## src/rtl/puf_response_collector_pkg.sv

```systemverilog
// Shared definitions for the PDL PUF response collector: FSM encoding,
// default geometry and width helpers.
package puf_response_collector_pkg;

  localparam int DEF_RESP_BITS     = 64;
  localparam int DEF_NUM_EVALS     = 15;
  localparam int DEF_SETTLE_CYCLES = 8;

  typedef enum logic [2:0] {
    ST_IDLE   = 3'd0,
    ST_LAUNCH = 3'd1,
    ST_SETTLE = 3'd2,
    ST_SAMPLE = 3'd3,
    ST_DECIDE = 3'd4,
    ST_DONE   = 3'd5
  } state_e;

  function automatic int clog2(input int value);
    int result;
    int rem;
    result = 32'sd0;
    rem    = value - 32'sd1;
    while (rem > 32'sd0) begin
      result = result + 32'sd1;
      rem    = rem >>> 1;
    end
    return result;
  endfunction

  // Counter width for values 0..count-1, never narrower than one bit.
  function automatic int cnt_width(input int count);
    return (count > 32'sd1) ? clog2(count) : 32'sd1;
  endfunction

endpackage

```

## src/rtl/puf_response_collector_voter.sv

```systemverilog
// Accumulates the ones seen across the evaluations of one bit and reports
// the majority vote and whether the evaluations disagreed.
module puf_majority_voter
  import puf_response_collector_pkg::*;
#(
  parameter int NUM_EVALS = DEF_NUM_EVALS
) (
  input  logic clk,
  input  logic reset,
  input  logic clear,
  input  logic sample_en,
  input  logic bit_in,
  output logic vote,
  output logic unstable
);

  localparam int ONES_W = clog2(NUM_EVALS + 1);

  logic [ONES_W-1:0] ones_cnt_r;

  // ones counter: cleared per bit, bumped once per sampled evaluation
  always_ff @(posedge clk) begin
    if (reset) begin
      ones_cnt_r <= ONES_W'(0);
    end else if (clear) begin
      ones_cnt_r <= ONES_W'(0);
    end else if (sample_en) begin
      ones_cnt_r <= ones_cnt_r + ONES_W'(bit_in);
    end else begin
      ones_cnt_r <= ones_cnt_r;
    end
  end

  // vote and stability flag derived purely from the stored count
  always_comb begin
    vote     = (ones_cnt_r > ONES_W'(NUM_EVALS / 2));
    unstable = (ones_cnt_r != ONES_W'(0)) && (ones_cnt_r != ONES_W'(NUM_EVALS));
  end

endmodule

```

## src/rtl/puf_response_collector.sv

```systemverilog
// Launches the PDL lines, samples and majority-votes each response bit, and
// hands the assembled word to the host over a valid/ready handshake.
module puf_response_collector
  import puf_response_collector_pkg::*;
#(
  parameter int RESP_BITS     = DEF_RESP_BITS,
  parameter int NUM_EVALS     = DEF_NUM_EVALS,
  parameter int SETTLE_CYCLES = DEF_SETTLE_CYCLES
) (
  input  logic                              clk,
  input  logic                              reset,
  input  logic                              start,
  output logic                              busy,
  output logic                              puf_trigger,
  input  logic                              xor_response,
  output logic                              challenge_advance,
  output logic [RESP_BITS-1:0]              resp_word,
  output logic [clog2(RESP_BITS+1)-1:0]     unstable_cnt,
  output logic                              resp_valid,
  input  logic                              resp_ready
);

  localparam int BIT_W    = cnt_width(RESP_BITS);
  localparam int EVAL_W   = cnt_width(NUM_EVALS);
  localparam int SETTLE_W = cnt_width(SETTLE_CYCLES);
  localparam int UNST_W   = clog2(RESP_BITS + 1);

  if (RESP_BITS < 1) begin : g_chk_resp_bits
    $error("RESP_BITS must be at least 1");
  end
  if ((NUM_EVALS < 1) || ((NUM_EVALS % 2) == 0)) begin : g_chk_num_evals
    $error("NUM_EVALS must be odd and at least 1");
  end
  if (SETTLE_CYCLES < 1) begin : g_chk_settle
    $error("SETTLE_CYCLES must be at least 1");
  end

  state_e                state_r;
  logic [BIT_W-1:0]      bit_idx_r;
  logic [EVAL_W-1:0]     eval_cnt_r;
  logic [SETTLE_W-1:0]   settle_cnt_r;
  logic [RESP_BITS-1:0]  resp_word_r;
  logic [UNST_W-1:0]     unstable_cnt_r;
  logic                  busy_r;
  logic                  puf_trigger_r;
  logic                  challenge_advance_r;
  logic                  resp_valid_r;
  logic                  voter_clear_s;
  logic                  voter_sample_s;
  logic                  vote_s;
  logic                  unstable_s;

  // voter control: clear on word start and after each decision
  always_comb begin
    voter_clear_s  = 1'b0;
    voter_sample_s = 1'b0;
    case (state_r)
      ST_IDLE:   voter_clear_s  = start;
      ST_SAMPLE: voter_sample_s = 1'b1;
      ST_DECIDE: voter_clear_s  = 1'b1;
      default: begin
        voter_clear_s  = 1'b0;
        voter_sample_s = 1'b0;
      end
    endcase
  end

  puf_majority_voter #(
    .NUM_EVALS (NUM_EVALS)
  ) u_voter (
    .clk       (clk),
    .reset     (reset),
    .clear     (voter_clear_s),
    .sample_en (voter_sample_s),
    .bit_in    (xor_response),
    .vote      (vote_s),
    .unstable  (unstable_s)
  );

  // main FSM; strobes are set on entry so they line up with their state
  always_ff @(posedge clk) begin
    if (reset) begin
      state_r             <= ST_IDLE;
      bit_idx_r           <= BIT_W'(0);
      eval_cnt_r          <= EVAL_W'(0);
      settle_cnt_r        <= SETTLE_W'(0);
      resp_word_r         <= RESP_BITS'(0);
      unstable_cnt_r      <= UNST_W'(0);
      busy_r              <= 1'b0;
      puf_trigger_r       <= 1'b0;
      challenge_advance_r <= 1'b0;
      resp_valid_r        <= 1'b0;
    end else begin
      puf_trigger_r       <= 1'b0;
      challenge_advance_r <= 1'b0;
      case (state_r)
        ST_IDLE: begin
          if (start) begin
            state_r        <= ST_LAUNCH;
            busy_r         <= 1'b1;
            puf_trigger_r  <= 1'b1;
            resp_word_r    <= RESP_BITS'(0);
            unstable_cnt_r <= UNST_W'(0);
            bit_idx_r      <= BIT_W'(0);
            eval_cnt_r     <= EVAL_W'(0);
          end
        end
        ST_LAUNCH: begin
          state_r      <= ST_SETTLE;
          settle_cnt_r <= SETTLE_W'(0);
        end
        ST_SETTLE: begin
          if (settle_cnt_r == SETTLE_W'(SETTLE_CYCLES - 1)) begin
            state_r <= ST_SAMPLE;
          end else begin
            settle_cnt_r <= settle_cnt_r + SETTLE_W'(1);
          end
        end
        ST_SAMPLE: begin
          if (eval_cnt_r == EVAL_W'(NUM_EVALS - 1)) begin
            state_r             <= ST_DECIDE;
            challenge_advance_r <= 1'b1;
          end else begin
            eval_cnt_r    <= eval_cnt_r + EVAL_W'(1);
            state_r       <= ST_LAUNCH;
            puf_trigger_r <= 1'b1;
          end
        end
        ST_DECIDE: begin
          resp_word_r[bit_idx_r] <= vote_s;
          if (unstable_s) begin
            unstable_cnt_r <= unstable_cnt_r + UNST_W'(1);
          end
          eval_cnt_r <= EVAL_W'(0);
          if (bit_idx_r == BIT_W'(RESP_BITS - 1)) begin
            state_r      <= ST_DONE;
            resp_valid_r <= 1'b1;
          end else begin
            bit_idx_r     <= bit_idx_r + BIT_W'(1);
            state_r       <= ST_LAUNCH;
            puf_trigger_r <= 1'b1;
          end
        end
        ST_DONE: begin
          if (resp_ready) begin
            state_r      <= ST_IDLE;
            resp_valid_r <= 1'b0;
            busy_r       <= 1'b0;
          end
        end
        default: begin
          state_r      <= ST_IDLE;
          busy_r       <= 1'b0;
          resp_valid_r <= 1'b0;
        end
      endcase
    end
  end

  assign busy              = busy_r;
  assign puf_trigger       = puf_trigger_r;
  assign challenge_advance = challenge_advance_r;
  assign resp_word         = resp_word_r;
  assign unstable_cnt      = unstable_cnt_r;
  assign resp_valid        = resp_valid_r;

endmodule

```

## config.mk

```make
export PLATFORM = asap7
export DESIGN_NAME = puf_response_collector
export DESIGN_NICKNAME = d
export VERILOG_FILES = /design/src/rtl/puf_response_collector_pkg.sv /design/src/rtl/puf_response_collector_voter.sv /design/src/rtl/puf_response_collector.sv
export SDC_FILE = /design/constraint.sdc
export NUM_CORES = 1
export LEC_CHECK = 0
export BUFFER_PORTS_ARGS = -buffer_cell BUFx2_ASAP7_75t_R
export CAP_MARGIN = 30
export CORE_MARGIN = 0.75
export CORE_UTILIZATION = 61
export CORNER = TC
export CTS_CLUSTER_SIZE = 10
export DETAILED_ROUTE_END_ITERATION = 12
export PLACE_DENSITY = 0.88
export SLEW_MARGIN = 10
export SYNTH_ARGS = -nofsm -noshare
export SYNTH_HDL_FRONTEND = slang
export SYNTH_HIERARCHICAL = 1
export SYNTH_MINIMUM_KEEP_SIZE = 0
export SYNTH_SLANG_ARGS = --single-unit
export TNS_END_PERCENT = 1
```

## constraint.sdc

```tcl
# times in ps, capacitances in fF
create_clock -name clk -period 850 [get_ports clk]
set_clock_uncertainty 20 [all_clocks]
set_input_delay 170 -clock clk [delete_from_list [all_inputs] [get_ports clk]]
set_output_delay 170 -clock clk [all_outputs]
set_load 10 [all_outputs]
```

## asap7_excerpts/config.mk

```make
# Excerpt of asap7/config.mk
# A value set with ?= is a default, which the design's own settings replace.
export DONT_USE_CELLS          = *x1p*_ASAP7* *xp*_ASAP7*
export DONT_USE_CELLS          += SDF* ICG*
export IO_PLACER_H             ?= M4
export IO_PLACER_V             ?= M5
export MIN_ROUTING_LAYER       ?= M2
export MIN_CLK_ROUTING_LAYER   ?= M4
export MAX_ROUTING_LAYER       ?= M7
```

## asap7_excerpts/tech.lef

```lef
# Excerpt of asap7/lef/asap7_tech_1x_201209.lef
LAYER M1
  TYPE ROUTING ;
  DIRECTION VERTICAL ;
  PITCH 0.036 ;
  WIDTH 0.018 ;
END M1
LAYER M2
  TYPE ROUTING ;
  DIRECTION HORIZONTAL ;
  WIDTH 0.018 ;
  PITCH 0.045 0.036 ;
END M2
LAYER M3
  TYPE ROUTING ;
  DIRECTION VERTICAL ;
  PITCH 0.036 ;
  WIDTH 0.018 ;
END M3
LAYER M4
  TYPE ROUTING ;
  DIRECTION HORIZONTAL ;
  PITCH 0.048 ;
  WIDTH 0.024 ;
END M4
LAYER M5
  TYPE ROUTING ;
  DIRECTION VERTICAL ;
  PITCH 0.048 ;
  WIDTH 0.024 ;
END M5
LAYER M6
  TYPE ROUTING ;
  DIRECTION HORIZONTAL ;
  PITCH 0.064 ;
  WIDTH 0.032 ;
END M6
LAYER M7
  TYPE ROUTING ;
  DIRECTION VERTICAL ;
  PITCH 0.064 ;
  WIDTH 0.032 ;
  TYPE ROUTING ;
  DIRECTION VERTICAL ;
END M7
# Excerpt of asap7/lef/asap7sc7p5t_28_R_1x_220121a.lef
SITE asap7sc7p5t
  CLASS CORE ;
  SIZE 0.054 BY 0.270 ;
END asap7sc7p5t
```

## asap7_excerpts/setRC.tcl

```tcl
# Excerpt of asap7/setRC.tcl
# Resistance in kohm and capacitance in fF, per um of wire. Final timing uses extracted values instead.
set_layer_rc -layer M2 -resistance 4.62311E-02 -capacitance 1.84542E-01
set_layer_rc -layer M3 -resistance 3.63251E-02 -capacitance 1.53955E-01
set_layer_rc -layer M4 -resistance 2.03083E-02 -capacitance 1.89434E-01
set_layer_rc -layer M5 -resistance 1.93005E-02 -capacitance 1.71593E-01
set_layer_rc -layer M6 -resistance 1.18619E-02 -capacitance 1.76146E-01
set_layer_rc -layer M7 -resistance 1.25311E-02 -capacitance 1.47030E-01
set_wire_rc -signal -resistance 3.23151E-02 -capacitance 1.73323E-01
set_wire_rc -clock -resistance 5.13971E-02 -capacitance 1.44549E-01
```

## asap7_excerpts/cells.lib

```liberty
/* Excerpt of the cell library that the flow read, with its values unchanged. Cells: for some kinds
   of gate, the type with the most total area after synthesis of the first run. Some cells of the
   worst setup path after layout of the first run are included. Delay tables are given for some arcs
   of that path. Of an arc's conditions, only those that set its delay on the path are kept. All
   files have the units and conditions of the first. Everything else is left out. */
/* asap7/lib/NLDM/asap7sc7p5t_AO_RVT_TT_nldm_211120.lib.gz */
library (asap7sc7p5t_AO_RVT_TT_nldm_211120) {
  delay_model : table_lookup;
  capacitive_load_unit (1,ff);
  leakage_power_unit : "1pW";
  time_unit : "1ps";
  voltage_unit : "1V";
  nom_temperature : 25;
  nom_voltage : 0.7;
  operating_conditions (PVT_0P7V_25C) {
    process : 1;
    temperature : 25;
    voltage : 0.7;
  }
  lu_table_template (delay_template_7x7_x1) {
    variable_1 : input_net_transition;
    variable_2 : total_output_net_capacitance;
  }
  cell (AO32x1_ASAP7_75t_R) {
    area : 0.11664;
    pin (Y) {
      direction : output;
      function : "(A1 * A2 * A3) + (B1 * B2)";
      timing () {
        related_pin : "B1";
        timing_sense : positive_unate;
        timing_type : combinational;
        when : "(A1 * A2 * !A3 * B2)";
        cell_rise (delay_template_7x7_x1) {
          index_1 ("5, 10, 20, 40, 80, 160, 320");
          index_2 ("0.72, 1.44, 2.88, 5.76, 11.52, 23.04, 46.08");
          values ( \
            "22.8149, 26.7738, 33.4418, 45.3879, 68.2993, 113.722, 204.447", \
            "24.3975, 28.3548, 35.023, 46.9816, 69.9003, 115.316, 206.045", \
            "27.4928, 31.416, 38.1013, 50.0674, 72.9911, 118.434, 209.165", \
            "33.0769, 37.0781, 43.7982, 55.8024, 78.7495, 124.196, 214.93", \
            "40.7469, 44.8893, 51.7971, 64.0527, 87.1666, 132.56, 223.269", \
            "51.1374, 55.6037, 62.7377, 75.0763, 98.302, 144.04, 234.783", \
            "64.6468, 69.7932, 77.6064, 90.3568, 113.556, 159.222, 250.264" \
          );
        }
      }
    }
    pin (A1) {
      direction : input;
      capacitance : 0.502399;
      rise_capacitance : 0.498511;
      fall_capacitance : 0.502399;
    }
    pin (A2) {
      direction : input;
      capacitance : 0.416872;
      rise_capacitance : 0.416872;
      fall_capacitance : 0.413182;
    }
    pin (A3) {
      direction : input;
      capacitance : 0.465327;
      rise_capacitance : 0.465327;
      fall_capacitance : 0.461051;
    }
    pin (B1) {
      direction : input;
      capacitance : 0.443051;
      rise_capacitance : 0.443051;
      fall_capacitance : 0.443037;
    }
    pin (B2) {
      direction : input;
      capacitance : 0.401133;
      rise_capacitance : 0.401133;
      fall_capacitance : 0.395474;
    }
  }
  cell (AOI211x1_ASAP7_75t_R) {
    area : 0.17496;
    leakage_power () {
      value : 89.8689;
    }
    pin (Y) {
      direction : output;
      function : "(!A1 * !B * !C) + (!A2 * !B * !C)";
    }
    pin (A1) {
      direction : input;
      capacitance : 0.821352;
      rise_capacitance : 0.813361;
      fall_capacitance : 0.821352;
    }
    pin (A2) {
      direction : input;
      capacitance : 0.905058;
      rise_capacitance : 0.889274;
      fall_capacitance : 0.905058;
    }
    pin (B) {
      direction : input;
      capacitance : 0.880672;
      rise_capacitance : 0.866963;
      fall_capacitance : 0.880672;
    }
    pin (C) {
      direction : input;
      capacitance : 0.96419;
      rise_capacitance : 0.96419;
      fall_capacitance : 0.96351;
    }
  }
}
/* asap7/lib/NLDM/asap7sc7p5t_INVBUF_RVT_TT_nldm_220122.lib.gz */
library (asap7sc7p5t_INVBUF_RVT_TT_nldm_211120) {
  lu_table_template (delay_template_7x7_x1) {
    variable_1 : input_net_transition;
    variable_2 : total_output_net_capacitance;
  }
  cell (INVx2_ASAP7_75t_R) {
    area : 0.05832;
    pin (Y) {
      direction : output;
      function : "!A";
      timing () {
        related_pin : "A";
        timing_sense : negative_unate;
        timing_type : combinational;
        cell_rise (delay_template_7x7_x1) {
          index_1 ("5, 10, 20, 40, 80, 160, 320");
          index_2 ("1.44, 2.88, 5.76, 11.52, 23.04, 46.08, 92.16");
          values ( \
            "6.49347, 9.41474, 15.2047, 26.5584, 49.3146, 94.8683, 185.85", \
            "8.27935, 11.1874, 16.9408, 28.3718, 51.0889, 96.5722, 187.521", \
            "11.0707, 14.8192, 20.7805, 32.1129, 54.7735, 100.292, 191.147", \
            "14.8689, 20.0835, 27.8112, 39.6002, 62.1793, 107.58, 198.812", \
            "20.0249, 27.2426, 38.1003, 53.869, 77.4781, 122.866, 213.88", \
            "27.0267, 36.9854, 52.263, 74.0819, 105.708, 153.744, 243.782", \
            "36.7686, 50.5268, 71.2707, 101.886, 145.512, 209.626, 305.512" \
          );
        }
      }
    }
    pin (A) {
      direction : input;
      capacitance : 1.19281;
      rise_capacitance : 1.19281;
      fall_capacitance : 1.19161;
    }
  }
}
/* asap7/lib/NLDM/asap7sc7p5t_OA_RVT_TT_nldm_211120.lib.gz */
library (asap7sc7p5t_OA_RVT_TT_nldm_211120) {
  cell (OA21x2_ASAP7_75t_R) {
    area : 0.10206;
    leakage_power () {
      value : 177.822;
    }
    pin (Y) {
      direction : output;
      function : "(A1 * B) + (A2 * B)";
    }
    pin (A1) {
      direction : input;
      capacitance : 0.554684;
      rise_capacitance : 0.547145;
      fall_capacitance : 0.554684;
    }
    pin (A2) {
      direction : input;
      capacitance : 0.584891;
      rise_capacitance : 0.583924;
      fall_capacitance : 0.584891;
    }
    pin (B) {
      direction : input;
      capacitance : 0.572654;
      rise_capacitance : 0.572654;
      fall_capacitance : 0.565111;
    }
  }
}
/* asap7/lib/NLDM/asap7sc7p5t_SEQ_RVT_TT_nldm_220123.lib */
library (asap7sc7p5t_SEQ_RVT_TT_nldm_220123) {
  cell (DFFHQNx1_ASAP7_75t_R) {
    area : 0.2916;
    leakage_power () {
      value : 229.737;
    }
    pin (QN) {
      direction : output;
      function : "IQN";
    }
    pin (CLK) {
      direction : input;
      capacitance : 0.474736;
      rise_capacitance : 0.474467;
      fall_capacitance : 0.474736;
    }
    pin (D) {
      direction : input;
      capacitance : 0.558822;
      rise_capacitance : 0.558822;
      fall_capacitance : 0.555706;
    }
    ff (IQN,IQNN) {
      clocked_on : "CLK";
      next_state : "!D";
    }
  }
}
/* asap7/lib/NLDM/asap7sc7p5t_SIMPLE_RVT_TT_nldm_211120.lib.gz */
library (asap7sc7p5t_SIMPLE_RVT_TT_nldm_211120) {
  lu_table_template (delay_template_7x7_x1) {
    variable_1 : input_net_transition;
    variable_2 : total_output_net_capacitance;
  }
  cell (AND3x1_ASAP7_75t_R) {
    area : 0.08748;
    leakage_power () {
      value : 100.76;
    }
    pin (Y) {
      direction : output;
      function : "(A * B * C)";
      timing () {
        related_pin : "C";
        timing_sense : positive_unate;
        timing_type : combinational;
        cell_rise (delay_template_7x7_x1) {
          index_1 ("5, 10, 20, 40, 80, 160, 320");
          index_2 ("0.72, 1.44, 2.88, 5.76, 11.52, 23.04, 46.08");
          values ( \
            "23.3016, 27.0503, 33.5195, 45.324, 68.1895, 113.614, 204.341", \
            "24.2844, 28.0267, 34.4878, 46.3021, 69.1707, 114.61, 205.326", \
            "26.0358, 29.7683, 36.2138, 48.0218, 70.8849, 116.319, 207.043", \
            "28.9377, 32.7618, 39.3041, 51.1692, 74.0579, 119.489, 210.214", \
            "33.3822, 37.2865, 43.9505, 56.0574, 79.0223, 124.483, 215.224", \
            "39.6781, 43.7865, 50.6245, 62.7533, 85.8418, 131.498, 222.377", \
            "48.1156, 52.6303, 59.9047, 72.4038, 95.6326, 141.312, 232.267" \
          );
        }
      }
    }
    pin (A) {
      direction : input;
      capacitance : 0.589755;
      rise_capacitance : 0.589102;
      fall_capacitance : 0.589755;
    }
    pin (B) {
      direction : input;
      capacitance : 0.553015;
      rise_capacitance : 0.553015;
      fall_capacitance : 0.541101;
    }
    pin (C) {
      direction : input;
      capacitance : 0.55229;
      rise_capacitance : 0.55229;
      fall_capacitance : 0.539277;
    }
  }
}
```

The excerpt's cells in the synthesized netlist of the first run
{"cell": "DFFHQNx1", "n": 95, "area_um2": 27.702}
{"cell": "AND3x1", "n": 90, "area_um2": 7.873}
{"cell": "OA21x2", "n": 71, "area_um2": 7.246}
{"cell": "AOI211x1", "n": 36, "area_um2": 6.299}
{"cell": "AO32x1", "n": 1, "area_um2": 0.117}
{"cell": "INVx2", "n": 1, "area_um2": 0.058}
{"cell": "other types (31)", "n": 286, "area_um2": 23.445}
{"cell": "all cells", "n": 580, "area_um2": 72.740}

Cell delays on the worst setup path of the routed design of the first run
With extracted wires. A load is pins plus wire; the timer also models wire resistance, so a delay can differ from the table's value at that load.
{"block": "layout_path_start", "kind": "input to register", "input_arrival_ps": 170.0}
{"cell": "BUFx2", "arc": "A -> Y", "edge_in_out": "fall -> fall", "wire_delay_in_ps": 0.0, "input_transition_ps": 0.1, "fanout": 12, "load_fF": 14.79, "arc_delay_ps": 38.1}
{"cell": "INVx2", "arc": "A -> Y", "edge_in_out": "fall -> rise", "wire_delay_in_ps": 2.9, "input_transition_ps": 59.3, "fanout": 73, "load_fF": 52.99, "arc_delay_ps": 109.7}
{"cell": "AND3x1", "arc": "C -> Y", "edge_in_out": "rise -> rise", "wire_delay_in_ps": 41.3, "input_transition_ps": 287.1, "fanout": 1, "load_fF": 0.50, "arc_delay_ps": 45.0}
{"cell": "AO32x1", "arc": "B1 -> Y", "edge_in_out": "rise -> rise", "wire_delay_in_ps": 0.0, "input_transition_ps": 15.4, "fanout": 1, "load_fF": 0.68, "arc_delay_ps": 25.8}
{"block": "layout_path_end", "arrival_ps": 433.0, "t_required_ps": 881.4, "setup_slack_ps": 448.4}

==> impl_metrics.yaml, run 1 <==
drt:
  drc: 0
  first_iter_violations: 124
  first_pass_iters: 4
  post_drt_wl_per_cell_um: 2.06
  vias_per_cell: 7.53
  antenna_left: 0
  vias: 5370
  wirelength_um: 1470
yosys:
  syn-num-nets: 585
  synth-seq-cells: 95
  synthCells: 580
  synth_top_area_share: 0.381
  netlist_top_cells_area: "DFFHQNx1, AND3x1, OA21x2"
  async_flop_share: 0
  synth_ff_type: "DFFHQNx1"
  synth_area_sq_um: 72.7
  synth-seq-area-share: 0.381
  yosysUniqueCellTypes: 37
  synth_warnings: 33
  yosysTopAreaCell: "DFFHQNx1"
  syn_avg_cell_area_sq_um: 0.125
  post-synth-top-count-cell: "INVx1"
  synthTopCellsByCount: "INVx1, DFFHQNx1, AND3x1, OA21x2, OA211x2"
floorplanning:
  dieWidth_um: 12.4
  start_util: 0.617
  coreArea_sq_um: 118
  die_h_um: 12.4
  pin_count: 80
  rows: 40
  dieArea_sq_um: 154
worst_setup_path:
  cp-start-kind: "input pin"
  worstPathRequired_ps: 881
  worstSetupPathType: "in -> reg"
  critPathCaptureType: "flop"
  cp.arrival_ps: 433
  path_max_fanout: 73
min_path:
  hold_class: "reg -> reg"
cts:
  cts.repair.resized: 0
  cts_setup_buffers: 0
  cts.path.max_buffers: 2
  cts_tree: "built"
  cts_hold_buf: 0
  clk_latency_ps: 67
  cts.sinks: 95
  clkTransAtPathRegs_ps: 27
  cts_made_buffers: 9
  cts-htree-levels: 3
  cts-root-buf: "BUFx4"
global_routing:
  grt_pass1_vias: 4824
  grt_pass1_wl_um: 2350
  top_usage_layer: "M2"
  use_m4: 0.0274
  grt_max_degree: 74
  use_m3: 0.240
  grt_usage: 0.119
  gr-usage-m2: 0.274
  grt_overflow: 0
sta:
  fin_hold_ws_ps: 39.9
  setup_ws_ps: 448
  setup_viol: 0
  worstMarginPinSlew_ps: 287
  fin_crit_sh: 0.472
  maxSlewHeadroom: 0.103
  final.setup.tns_ps: 0
  rsz0062_at_grt: "no"
  fin_crit_ps: 402
  finalHoldViolCount: 0
  max_freq_mhz: 2490
  drv_slew: 0
power_and_ir_drop:
  peakVddDrop_v: 0.00212
  clock_power_share: 0.305
  internal-power_uw: 213
  power_leakage_nw: 77.9
  power_frac_seq: 0.462
  power.switching_uw: 106
  pwr_density_cell_nw_per_um2: 4000
  combPwrFrac: 0.233
  power_uw: 319
  swShare: 0.331
finish:
  nFillCells: 594
  syn_to_final_growth_pct: 9.64
  multi_input_comb_area_sq_um: 37.3
  diodes: 0
  seqCellArea_sq_um: 27.7
  nets: 633
  drive_gt1_frac: 0.384
  fin_util: 0.677
status:
  outcome: "completed"
place:
  place.gp.congestion: 0.586
  io_buffers: 79
  pre_cts_slack_ps: 384
  place_hpwl_um: 1020
flow_run:
  maxCapViolCount: 0
## routing by layer
| metal | wire, um | vias to the layer above |
|---|---|---|
| M3 | 736 | 416 |
| M4 | 158 | 73 |
| M7 | 0 | - |
| M2 | 518 | 2795 |
| M1 | - | 2086 |
| M6 | 0 | 0 |
| M5 | 54 | 0 |
## power by group through the flow
stage	combinational, mW	sequential (mW)	clock [mW]
final	0.0743	0.148	0.0975
after CTS	0.0739	0.147	0.0976
after floorplan	0.0760	0.149	0
after global placement	0.0724	0.153	0
after global routing	0.0772	0.148	0.102
after detailed placement	0.0739	0.153	0
## worst max-delay path, cell delays in order
cell,delay (ps)
BUFx2,38
INVx2,110
AND3x1,45
AO32x1,26
## layout by cell type, fill, tap and decap left out, types with 2 or more instances in the layout
master and instances:
AND2x2 13, AND2x4 6, AND3x1 90, AND3x2 2
AO21x1 8, AOI211x1 36, AOI21x1 5, BUFx10 4
BUFx2 80, BUFx4 9, DFFHQNx1 95, INVx1 94
INVx2 3, NAND2x1 11, NAND2x2 3, NOR2x1 14
OA211x2 37, OA21x2 71, OAI21x1 5, OR2x2 5
OR3x1 18, OR4x1 5, OR5x1 3, XNOR2x2 2
## per-stage QoR
step	cells	cell area, sq um
after floorplan	580	72.7
after global placement	697	77.4
after detailed placement	697	77.4
after CTS	713	79.8
after global routing	713	79.8
final	713	79.8
## registers in the layout (all words and copies together), names as in the netlist
| register | cells |
|---|---|
| bit_idx_r | 6 |
| busy | 1 |
| challenge_advance | 1 |
| eval_cnt_r | 4 |
| puf_trigger | 1 |
| resp_valid | 1 |
| resp_word | 64 |
| settle_cnt_r | 3 |
| state_r | 3 |
| u_voter/ones_cnt_r | 4 |
| unstable_cnt | 7 |
## cells by family after synthesis
group | synth area share
AOI/OAI and AO/OA | 0.280
xor gates and xnor gates | 0.00661
buffers and inverters | 0.106
DFF | 0.381
and+or+nand+nor | 0.226
## worst paths after layout
check	from	endpoint	slack [ps]	depth (start not counted)
setup / recovery	reset	settle_cnt_r[1]	448	4
hold / removal	resp_valid	resp_valid	40	1
setup reg to reg	state_r[2]	resp_word[31]	481	5
hold reg to reg	resp_valid	resp_valid	40	1
## final cells by class
cell class	instances	share of cell area
flip-flops and latches	95	0.347
inverters	97	0.0537
repair buffers	79	0.0722
clock buffers	15	0.0282
clock inverters	1	0.00146
multi-input cells	346	0.468
well taps	80	0.0293
Power figures use the tool's default switching activity.
==> run 2, diff against run 1 <==
CORE_UTILIZATION = 58   (was 61)
PLACE_DENSITY = 0.85   (was 0.88)
clock period = 380 ps   (was 850 ps; I/O delays follow)
==> run 2 against run 1 <==
Clock power up 72%. Worst setup slack worse by 380 ps. Sequential share of layout area fell by 0.16 points. Combinational power rose by 150%.
==> impl_metrics.yaml, run 2 (same netlist as run 1, synthesis figures left out) <==
place:
  place_hpwl_um: 1090
  pre_cts_slack_ps: 72.1
  io_buffers: 79
  postPlaceCellArea_sq_um: 78.5
  place_inst: 708
  place.gp.congestion: 0.580
sta:
  rsz0062_at_grt: "no"
  setup_viol: 0
  drv_slew: 0
  fin_crit_sh: 0.830
  worstMarginPinSlew_ps: 139
  max_freq_mhz: 3170
  finalHoldViolCount: 0
  maxSlewHeadroom: 0.566
  fin_crit_ps: 315
  setup_ws_ps: 64.7
  final.setup.tns_ps: 0
status:
  outcome: "completed"
finish:
  largest_register_ffs: 64
  diodes: 0
  nets: 642
  stdcell_count: 724
  syn_to_final_growth_pct: 10.1
  design_area_sq_um: 80.1
  final_common_cell: "DFFHQNx1"
  drive_gt1_frac: 0.393
  mostFrequentLayoutCells: "DFFHQNx1, INVx1, AND3x1"
drt:
  first_pass_iters: 4
  vias_per_cell: 7.62
  drc: 0
  m3_length_um: 785
  dr_wl_m4_um: 152
  wirelength_um: 1520
  m2_length_um: 533
  post_drt_wl_per_cell_um: 2.10
  vias: 5515
  first_iter_violations: 184
  antenna_left: 0
cts:
  cts-root-buf: "BUFx4"
  cts_tree: "built"
  cts.repair.resized: 0
  clkTransAtPathRegs_ps: 28
  cts.sinks: 95
  cts_setup_buffers: 0
  cts-htree-levels: 3
  cts_made_buffers: 9
  clk_latency_ps: 66
  cts_hold_buf: 0
  cts.path.max_buffers: 2
worst_setup_path:
  worstSetupPathType: "reg -> reg"
  cp.arrival_ps: 348
  cp-start-kind: "flop"
  critPathCaptureType: "flop"
  path_cells: "AND2x4, AND2x2, BUFx6f, OR3x1, AOI21x1"
  path_max_fanout: 17
  slowest_stage: "DFFHQNx1"
  r2r_setup_slack_ps: 65
  reg2reg_from: "state_r[1]"
  worstPathRequired_ps: 412
  cpPeakStageDelay_ps: 86
  timing.rr.end: "bit_idx_r[4]"
  r2r_cells: 5
global_routing:
  grt_usage: 0.114
  grt_overflow: 0
  grt_pass1_wl_um: 2390
  grt_pass1_vias: 4938
  grt_max_degree: 48
min_path:
  worstHoldStart: "reset"
  worstHoldPathCells: 2
  hold_class: "in -> reg"
  min_to: "settle_cnt_r[0]"
floorplanning:
  die_h_um: 12.7
  dieWidth_um: 12.7
  pin_count: 80
  rows: 41
  coreArea_sq_um: 124
  dieArea_sq_um: 161
  start_util: 0.588
power_and_ir_drop:
  pwr_density_cell_nw_per_um2: 8460
  power_leakage_nw: 78.4
  peakVddDrop_v: 0.00427
  power_uw: 678
flow_run:
  maxCapViolCount: 0
-- run 2: cell types whose count changed in the layout (fill, tap and decap cells not counted) --
cell	delta
BUFx10	-3
BUFx2	+1
BUFx24	-1
BUFx3	+5
BUFx4f	+2
BUFx6f	+4
INVx3	+2
INVx6	-1
-- run 2: worst max-delay path by stage --
| stage | startpoint | end | slack (ps) |
|---|---|---|---|
| after global placement | state_r[1] | bit_idx_r[4] | 76 |
| after CTS | state_r[1] | bit_idx_r[4] | 73 |
| after global routing | state_r[1] | bit_idx_r[4] | 60 |
| final | state_r[1] | bit_idx_r[4] | 65 |
| after detailed placement | state_r[1] | bit_idx_r[4] | 72 |
| after floorplan | u_voter/ones_cnt_r[0] | unstable_cnt[6] | 92 |
-- run 2: through the flow --
stage,hold WS (ps),util
after floorplan,36.7,-
after global placement,38.9,0.634
after detailed placement,38.7,0.634
after CTS,25.1,0.647
after global routing,23.1,0.647
final,24.4,0.647
-- run 2: layout make-up --
class	instances	area (sq um)
Sequential cell	95	27.7
Fill cell	630	43.6
Tap cell	82	2.39
Clock inverter	2	0.146
Inverter	97	4.29
Multi-Input combinational cell	346	37.3
Timing Repair Buffer	88	6.78
Clock buffer	14	1.50
-- run 2: where the power goes --
part	switching, mW	internal, mW
sequential	0.0147	0.312
combinational	0.124	0.0597
clock	0.0971	0.0706
-- run 2: metal layers --
layer,track usage,part of all wire,vias up
M4,0.0329,0.10,72
M6,0,0,0
M2,0.253,0.35,2941
M3,0.239,0.52,398
M7,0,0,-
M1,-,-,2104
M5,0.0316,0.030,0
-- run 2: worst max-delay path: cells and delay by family, from the launching register on --
| kind | cells | cell delay, ps |
|---|---|---|
| AO/OA/AOI/OAI | 1 | 14 |
| buffers and inverters | 1 | 42 |
| AND/OR/NAND/NOR | 3 | 129 |
| flip-flops | 1 | 86 |
==> run 3, diff against run 2 <==
ABC_AREA = 1   (was not set)
CORE_UTILIZATION = 59   (was 58)
clock period = 300 ps   (was 380 ps; I/O delays follow)
==> run 3 against run 2 <==
Utilization up 3.2 points. Combinational power down 41%. Count of clock-buffer cells in the layout unchanged. Power up 2.7%. Cell area up 12%. Non-clock buffer count up 20. Largest power group unchanged. Via count up 5.3%.
==> impl_metrics.yaml, run 3 <==
status:
  outcome: "completed"
worst_setup_path:
  worstSetupPathType: "reg -> reg"
  slowest_stage: "DFFHQNx1"
  cp-start-kind: "flop"
  path_cells: "NAND2x2, NOR2x2, BUFx6f, AND2x2, NAND2x1, OA21x2, NOR2x1"
  cpPeakStageDelay_ps: 75
  r2r_cells: 7
  cp.arrival_ps: 335
  path_max_fanout: 41
  critPathCaptureType: "flop"
  worstPathRequired_ps: 343
drt:
  post_drt_wl_per_cell_um: 1.81
  vias: 5805
  wirelength_um: 1520
  first_pass_iters: 3
  antenna_left: 0
  first_iter_violations: 159
  dr_wl_m4_um: 124
  vias_per_cell: 6.89
  m2_length_um: 543
  drc: 0
  m3_length_um: 810
place:
  place_hpwl_um: 1150
  io_buffers: 79
  place.gp.congestion: 0.581
  place_inst: 827
finish:
  largest_register_ffs: 64
  nets: 760
  mostFrequentLayoutCells: "INVx1, DFFHQNx1, NOR2x1"
  stdcell_count: 842
  syn_to_final_growth_pct: 11.3
  diodes: 0
  drive_gt1_frac: 0.245
  final_common_cell: "INVx1"
cts:
  cts.path.max_buffers: 2
  cts_hold_buf: 0
  cts_made_buffers: 9
  clkTransAtPathRegs_ps: 25
  cts_tree: "built"
  cts.sinks: 95
  clk_latency_ps: 67
  cts-htree-levels: 3
  cts-root-buf: "BUFx4"
min_path:
  worstHoldPathCells: 3
  hold_class: "in -> reg"
yosys:
  synth_warnings: 33
  syn-num-nets: 681
  syn_avg_cell_area_sq_um: 0.119
  netlist_top_cells_area: "DFFHQNx1, NOR2x1, AOI21x1"
  post-synth-top-count-cell: "INVx1"
  synthTopCellsByCount: "INVx1, DFFHQNx1, NOR2x1, AOI21x1, AND3x1"
  synth_top_area_share: 0.345
  synth-seq-area-share: 0.345
  yosysUniqueCellTypes: 31
  yosysTopAreaCell: "DFFHQNx1"
  synthCells: 676
  synth_ff_type: "DFFHQNx1"
  synth-seq-cells: 95
  synth_area_sq_um: 80.4
  async_flop_share: 0
sta:
  fin_crit_sh: 0.975
  max_freq_mhz: 3420
  finalHoldViolCount: 0
  setup_viol: 0
  final.setup.tns_ps: 0
  drv_slew: 0
  fin_crit_ps: 293
  worstMarginPinSlew_ps: 111
  maxSlewHeadroom: 0.652
  rsz0062_at_grt: "no"
global_routing:
  grt_max_degree: 42
  grt_overflow: 0
  grt_pass1_wl_um: 2500
  grt_pass1_vias: 5609
  grt_usage: 0.109
power_and_ir_drop:
  pwr_density_cell_nw_per_um2: 7780
  peakVddDrop_v: 0.00347
  internal-power_uw: 500
  power.switching_uw: 196
  clock_power_share: 0.295
  power_uw: 696
  power_leakage_nw: 85.0
  power_frac_seq: 0.549
  combPwrFrac: 0.155
  swShare: 0.282
floorplanning:
  dieArea_sq_um: 173
  coreArea_sq_um: 132
  rows: 42
  start_util: 0.610
  die_h_um: 13.2
  dieWidth_um: 13.2
  pin_count: 80
flow_run:
  maxCapViolCount: 0
-- run 3: cell count changes after synthesis, moves of 15 or more --
| cell | delta |
|---|---|
| NOR2x1 | +70 |
| AOI21x1 | +58 |
| AO21x1 | +47 |
| OA21x2 | -46 |
| OA211x2 | -37 |
| AND3x1 | -34 |
| AOI211x1 | -34 |
| OAI21x1 | +29 |
| NAND2x1 | +26 |
| NAND3x1 | +15 |
-- run 3: worst paths after layout --
path / from / endpoint / slack, ps
min: xor_response / u_voter/ones_cnt_r[0] / 8
max: state_r[0] / resp_word[56] / 7
min reg2reg: busy / busy / 33
max reg2reg: state_r[0] / resp_word[56] / 7
-- run 3: worst max-delay path, delay by kind of cell, from the launching register on --
family / cells / cell delay (ps)
buf+inv: 1 / 37
simple gates: 5 / 124
flops: 1 / 75
compound gates: 1 / 27
-- run 3: logic make-up (layout without fill, tap and decap cells) --
group,count (synthesis),in the layout,synth area share
flip-flops,95,95,0.345
AND/OR/NAND/NOR,236,236,0.287
AO/OA/AOI/OAI,187,187,0.251
XOR/XNOR,3,3,0.00599
buffers and inverters,155,237,0.111
-- run 3: area by class of cell --
type | instances | area (sq um)
fillers | 673 | 42.3
repair buffers | 108 | 8.85
clock buffers | 14 | 1.50
well taps | 84 | 2.45
multi-input cells | 426 | 43.7
flip-flops and latches | 95 | 27.7
inverters | 115 | 5.21
-- run 3: metrics by stage --
step / hold slack, ps / instance area, sq um / util / setup slack, ps
6_report: 8.01 / 89.4 / 0.679 / 7.45
5_1_grt: 3.78 / 89.4 / 0.679 / 1.02
4_1_cts: 6.58 / 89.2 / 0.677 / 7.74
3_5_place_dp: 32.9 / 87.7 / 0.666 / 7.67
3_3_place_gp: 32.1 / 87.7 / 0.666 / 12.7
2_1_floorplan: 29.7 / 80.4 / - / 18.7
-- run 3: metal layers --
metal / vias up / part of all wire / global-route usage
M7: - / 0 / 0
M6: 0 / 0 / 0
M5: 0 / 0.030 / 0.0345
M4: 60 / 0.081 / 0.0315
M3: 308 / 0.53 / 0.234
M2: 3114 / 0.36 / 0.228
M1: 2323 / - / -
-- run 3: timing repair --
| item | CTS | global route |
|---|---|---|
| setup buffers | 0 | 1 |
| setup endpoints to repair | 0 | 7 |
| gates resized for setup | 0 | 2 |
-- run 3: power by group through the flow --
stage          Clock [mW]  Sequential (mW)  Combinational, mW
6_report            0.206            0.382              0.108
5_1_grt             0.218            0.382              0.112
4_1_cts             0.207            0.382              0.107
3_5_place_dp            0            0.398              0.107
3_3_place_gp            0            0.398              0.105
2_1_floorplan           0            0.398             0.0925
